File: src/rtl/fullchip_pkg.sv
// Shared definitions for the fullchip host-side sequencer: inst word layout and FSM encoding.
package fullchip_pkg;

    localparam int INST_W        = 19;

    localparam int INST_ACC      = 18;
    localparam int INST_DIV      = 17;
    localparam int INST_OFIFO_RD = 16;
    localparam int QKADD_MSB     = 15;
    localparam int QKADD_LSB     = 12;
    localparam int PADD_MSB      = 11;
    localparam int PADD_LSB      = 8;
    localparam int INST_EXECUTE  = 7;
    localparam int INST_LOAD     = 6;
    localparam int INST_QMEM_RD  = 5;
    localparam int INST_QMEM_WR  = 4;
    localparam int INST_KMEM_RD  = 3;
    localparam int INST_KMEM_WR  = 2;
    localparam int INST_PMEM_RD  = 1;
    localparam int INST_PMEM_WR  = 0;

    typedef enum logic [2:0] {
        IDLE  = 3'd0,
        QWR   = 3'd1,
        KWR   = 3'd2,
        KLOAD = 3'd3,
        EXEC  = 3'd4,
        DRAIN = 3'd5,
        ORD   = 3'd6,
        DONE  = 3'd7
    } state_e;

endpackage

File: src/rtl/fullchip_inst_seq.sv
// Host-side instruction sequencer: streams Q/K vectors into fullchip memories, then walks
// the K-load, execute, drain and ofifo-to-pmem phases, emitting one registered inst word per cycle.
module fullchip_inst_seq
    import fullchip_pkg::*;
#(
    parameter int col         = 8,
    parameter int bw          = 8,
    parameter int pr          = 16,
    parameter int total_cycle = 8,
    parameter int drain_cycle = 10
) (
    input  logic                clk,
    input  logic                reset,
    input  logic                start,
    input  logic [pr*bw-1:0]    data_in,
    input  logic                data_valid,
    output logic                data_ready,
    output logic [pr*bw-1:0]    mem_in,
    output logic [INST_W-1:0]   inst,
    output logic                busy,
    output logic                done
);

    localparam logic [4:0] TC_LAST  = 5'(total_cycle - 1);
    localparam logic [4:0] TC_END   = 5'(total_cycle);
    localparam logic [4:0] COL_LAST = 5'(col - 1);
    localparam logic [4:0] COL_END  = 5'(col);
    localparam logic [4:0] DR_LAST  = 5'(drain_cycle - 1);

    state_e              state_q, state_d;
    logic [4:0]          cnt_q, cnt_d;
    logic [INST_W-1:0]   inst_q, inst_d;
    logic [pr*bw-1:0]    mem_in_q, mem_in_d;
    logic                data_ready_q, data_ready_d;
    logic                busy_q, busy_d;
    logic                done_q, done_d;
    logic                beat;

    always_comb begin
        state_d  = state_q;
        cnt_d    = cnt_q;
        inst_d   = '0;
        mem_in_d = mem_in_q;
        // data_ready_q is high exactly while the state is QWR or KWR
        beat     = data_valid && data_ready_q;

        case (state_q)
            IDLE: begin
                if (start) begin
                    state_d = QWR;
                    cnt_d   = '0;
                end
            end
            QWR: begin
                if (beat) begin
                    inst_d[INST_QMEM_WR]         = 1'b1;
                    inst_d[QKADD_MSB:QKADD_LSB]  = cnt_q[3:0];
                    mem_in_d                     = data_in;
                    if (cnt_q == TC_LAST) begin
                        state_d = KWR;
                        cnt_d   = '0;
                    end else begin
                        cnt_d   = cnt_q + 5'd1;
                    end
                end
            end
            KWR: begin
                if (beat) begin
                    inst_d[INST_KMEM_WR]         = 1'b1;
                    inst_d[QKADD_MSB:QKADD_LSB]  = cnt_q[3:0];
                    mem_in_d                     = data_in;
                    if (cnt_q == COL_LAST) begin
                        state_d = KLOAD;
                        cnt_d   = '0;
                    end else begin
                        cnt_d   = cnt_q + 5'd1;
                    end
                end
            end
            KLOAD: begin
                // load trails kmem_rd by one cycle to cover the memory read latency
                if (cnt_q < COL_END) begin
                    inst_d[INST_KMEM_RD]         = 1'b1;
                    inst_d[QKADD_MSB:QKADD_LSB]  = cnt_q[3:0];
                end
                if (cnt_q != 5'd0) begin
                    inst_d[INST_LOAD] = 1'b1;
                end
                if (cnt_q == COL_END) begin
                    state_d = EXEC;
                    cnt_d   = '0;
                end else begin
                    cnt_d   = cnt_q + 5'd1;
                end
            end
            EXEC: begin
                if (cnt_q < TC_END) begin
                    inst_d[INST_QMEM_RD]         = 1'b1;
                    inst_d[QKADD_MSB:QKADD_LSB]  = cnt_q[3:0];
                end
                if (cnt_q != 5'd0) begin
                    inst_d[INST_EXECUTE] = 1'b1;
                end
                if (cnt_q == TC_END) begin
                    state_d = DRAIN;
                    cnt_d   = '0;
                end else begin
                    cnt_d   = cnt_q + 5'd1;
                end
            end
            DRAIN: begin
                if (cnt_q == DR_LAST) begin
                    state_d = ORD;
                    cnt_d   = '0;
                end else begin
                    cnt_d   = cnt_q + 5'd1;
                end
            end
            ORD: begin
                if (cnt_q < TC_END) begin
                    inst_d[INST_OFIFO_RD] = 1'b1;
                end
                if (cnt_q != 5'd0) begin
                    inst_d[INST_PMEM_WR]       = 1'b1;
                    inst_d[PADD_MSB:PADD_LSB]  = 4'(cnt_q - 5'd1);
                end
                if (cnt_q == TC_END) begin
                    state_d = DONE;
                    cnt_d   = '0;
                end else begin
                    cnt_d   = cnt_q + 5'd1;
                end
            end
            DONE: begin
                state_d = IDLE;
                cnt_d   = '0;
            end
            default: begin
                state_d = IDLE;
                cnt_d   = '0;
            end
        endcase

        data_ready_d = (state_d == QWR) || (state_d == KWR);
        busy_d       = (state_q != IDLE) && (state_q != DONE);
        done_d       = (state_q == DONE);
    end

    always_ff @(posedge clk or posedge reset) begin
        if (reset) begin
            state_q      <= IDLE;
            cnt_q        <= '0;
            inst_q       <= '0;
            mem_in_q     <= '0;
            data_ready_q <= 1'b0;
            busy_q       <= 1'b0;
            done_q       <= 1'b0;
        end else begin
            state_q      <= state_d;
            cnt_q        <= cnt_d;
            inst_q       <= inst_d;
            mem_in_q     <= mem_in_d;
            data_ready_q <= data_ready_d;
            busy_q       <= busy_d;
            done_q       <= done_d;
        end
    end

    assign data_ready = data_ready_q;
    assign mem_in     = mem_in_q;
    assign inst       = inst_q;
    assign busy       = busy_q;
    assign done       = done_q;

endmodule

File: config.mk
export PLATFORM = ihp-sg13g2
export DESIGN_NAME = fullchip_inst_seq
export DESIGN_NICKNAME = d
export VERILOG_FILES = /design/src/rtl/fullchip_pkg.sv /design/src/rtl/fullchip_inst_seq.sv
export SDC_FILE = /design/constraint.sdc
export NUM_CORES = 1
export LEC_CHECK = 0
export ABC_AREA = 1
export BUFFER_PORTS_ARGS = -buffer_cell sg13g2_buf_2
export CAP_MARGIN = 20
export CORE_MARGIN = 20
export CORE_UTILIZATION = 53
export DETAILED_ROUTE_END_ITERATION = 16
export PLACE_DENSITY = 0.88
export RECOVER_POWER = 100
export SLEW_MARGIN = 20
export SYNTH_ARGS = -nofsm -noshare
export SYNTH_HDL_FRONTEND = slang
export SYNTH_SLANG_ARGS = --single-unit
File: constraint.sdc
create_clock -name clk -period 9.3 [get_ports clk]
set_input_delay 1.86 -clock clk [delete_from_list [all_inputs] [get_ports clk]]
set_output_delay 1.86 -clock clk [all_outputs]
set_load 0.02 [all_outputs]
==> metrics.md <==
| Metric | Value |
|---|---|
| R2R depth | `11` |
| HP Class | `flop to flop` |
| Slew Limit Fails | `0` |
| Tmin final | `3.17 ns` |
| Routed Antenna Nets | `0` |
| Most common cell after layout, fill and taps aside | `buf_1` |
| Reg2reg start | `state_q[0]$_DFF_PP0_` |
| CTS tree | `done` |
| Worst vdd ir | `roughly 1800 uV` |
| Worst slack, placed | `approximately 5.8 ns` |
| Die X | `between 150 and 200 um` |
| Vias in the first global route | `between 4000 and 5000` |
| First-pass GRT wire length | `~38000 um` |
| Layout Utilization | `0.707` |
| Main flop type after synthesis | `dfrbpq_1` |
| Fmax achieved | `about 320 MHz` |
| Root Driver | `buf_8` |
| Syn Inst Count | `421` |
| HPWL Detailed | `approximately 21000 um` |
| Area after DPL | `roughly 0.014 mm^2` |
| Cell row count | `38` |
| Hold path endpoint | `mem_in[34]$_DFFE_PP0P_` |
| CTS resizes | `0` |
| Diode count | `0` |
| R2R Path End | `mem_in[50]$_DFFE_PP0P_` |
| I/O pin cnt | `about 280` |
| Clock Pin Slew Worst Setup and Hold Paths | `about 0.03 ns` |
| Global placer's final weighted congestion | `around 0.63` |
| Worst-case clock buffer depth | `3` |
| Total GRT Usage | `0.0956` |
| Fin Setup TNS | `0 ns` |
| Final Power | `2.34 mW` |
| Worst-Margin Slew | `between 0.2 and 0.3 ns` |
| Drt via density | `5.69` |
| Mapped Area | `roughly 0.012 mm^2` |
| Fillers | `921` |
| Routed vias | `about 4400` |
| WP data required | `approximately 9.5 ns` |
| Initial antenna violation count | `0` |
| Yosys reg bits | `between 150 and 200` |
| Final Skew | `around 0.0041 ns` |
| Most frequent cells in the layout | `buf_1, dfrbpq_1, buf_2` |
| Mean Syn Cell Area | `between 20 and 30 um^2` |
| Pin count of the biggest net entering global routing | `17` |
| Die ar. | `0.0352 mm^2` |
| Leakage | `approximately 500 nW` |
| Post-CTS setup buffers | `0` |
| Port bufs | `around 280` |
| Hold buffers post-CTS | `0` |
| Final hold violations | `0` |
| Status | `finished with violations` |
| CP arrival | `approximately 3.4 ns` |
| DRC viols | `0` |
| Netlist cell types | `26` |
| Worst relative slew slack | `0.891` |
| Congestion Overflow GR | `0` |
| Starting Density | `0.545` |
| Final layout net count | `907` |
| Worst-Skew Late Latency | `around 0.36 ns` |
| Drt pass-1 iters | `4` |
| Die Height | `around 190 um` |
| Flop-to-flop setup slack | `7.38 ns` |
| Post-synthesis sequential area ratio | `0.658` |
| H-Tree Level Count | `5` |
| Finish-stage setup viols | `0` |
| Violated checks | `fanout limit` |
| Tap Cells | `0` |
| Crit-path max FO | `8` |
| RSZ-0062 raised after global routing | `false` |
| Total CTS buffers | `a little under 50` |
| Hold Path Depth | `1` |
| Min-delay src | `mem_in[34]$_DFFE_PP0P_` |
| WHS | `0.313 ns` |
| CP startpoint kind | `input pin` |
| DR WL/cell | `32.9 um` |
| Tcrit/Tclk final | `0.341` |
| DRT iter0 DRCs | `203` |
| Area Overhead vs Synth | `29.7%` |
| Total power per unit cell area | `157 mW/mm^2` |
| Core footprint | `between 0.02 and 0.025 mm^2` |
| Max-fanout violation count | `1` |
| Fin worst setup slack | `about 6.1 ns` |
| Share of cells above drive strength 1 | `0.238` |
| Final Instance Area | `roughly 0.015 mm^2` |
| Inst Count DP | `724` |
| Kind of critical path | `input pin to asynchronous set/reset pin` |
| Clock sinks | `approximately 160` |
| Yosys warns | `1` |
| CP endpoint kind | `asynchronous set/reset pin` |
| Drt total wl | `approximately 26000 um` |
| Finished Layout Cells | `778` |
| Max-Cap Viols | `0` |
==> worst max path at each step <==
stage,start,to,slack [ns],cells after the start
after floorplan,reset,busy$_DFF_PP0_,4.59,1
after global placement,reset,mem_in[61]$_DFFE_PP0P_,5.86,8
after detailed placement,reset,mem_in[62]$_DFFE_PP0P_,5.76,8
after CTS,reset,mem_in[2]$_DFFE_PP0P_,6.11,8
after global routing,reset,mem_in[60]$_DFFE_PP0P_,5.94,8
final,reset,mem_in[62]$_DFFE_PP0P_,6.13,8
==> state kept, by name (all words and copies together), names as in the netlist <==
register    flops
mem_in        128
inst           16
cnt_q           5
state_q         3
busy            1
data_ready      1
done            1
==> critical path, stage by stage <==
cell   delay (ns)
buf_1        0.06
inv_1        0.11
buf_1        0.17
buf_1        0.17
buf_1        0.22
buf_1        0.25
buf_1        0.25
buf_1        0.25
==> cells in the mapped netlist (4+ instances only) <==
cell type  number  area, um^2
inv_2           4        29.0
inv_1          17        92.5
mux2_1        128        2320
nor3_1          9        81.6
nand3_1        11        99.8
nor2_1         29         210
nand2_1        19         138
nand2_2         4        43.5
o21ai_1         7        63.5
dfrbpq_1      155        7590
buf_16         12         544
==> per-layer routing <==
metal / routed length, um / up-vias / global-route usage / part of all wire
Metal5: 0 / - / 0 / 0
Metal4: 393 / 0 / 0.00101 / 0.015
Metal3: 11200 / 60 / 0.147 / 0.44
Metal2: 14000 / 2095 / 0.246 / 0.55
Metal1: - / 2269 / - / -
==> where the power goes <==
part / total, mW / switching, mW / internal (mW)
Combinational: 0.447 / 0.241 / 0.206
Sequential: 1.16 / 0.0583 / 1.11
Clock: 0.733 / 0.222 / 0.511
Total: 2.34 / 0.522 / 1.82
==> area by class of cell <==
type                            instances  area [um^2]  area share
Clock inverter                          5         27.2     0.00182
Multi-Input combinational cell        222         3120       0.209
Tie cell                                3         21.8     0.00146
Sequential cell                       155         7590       0.507
Timing Repair Buffer                  322         2570       0.172
Inverter                               22          125     0.00837
Clock buffer                           49         1500       0.101
==> kinds of logic after synthesis <==
family,count (synthesis),share of synthesized area
DFF,155,0.658
and+or+nand+nor,79,0.0558
AOI/OAI and AO/OA,11,0.00897
buffers and inverters,43,0.0700
muxes,128,0.201
other,1,0.000629
xor gates and xnor gates,4,0.00503
No activity file was read; power rests on OpenSTA's default activity.
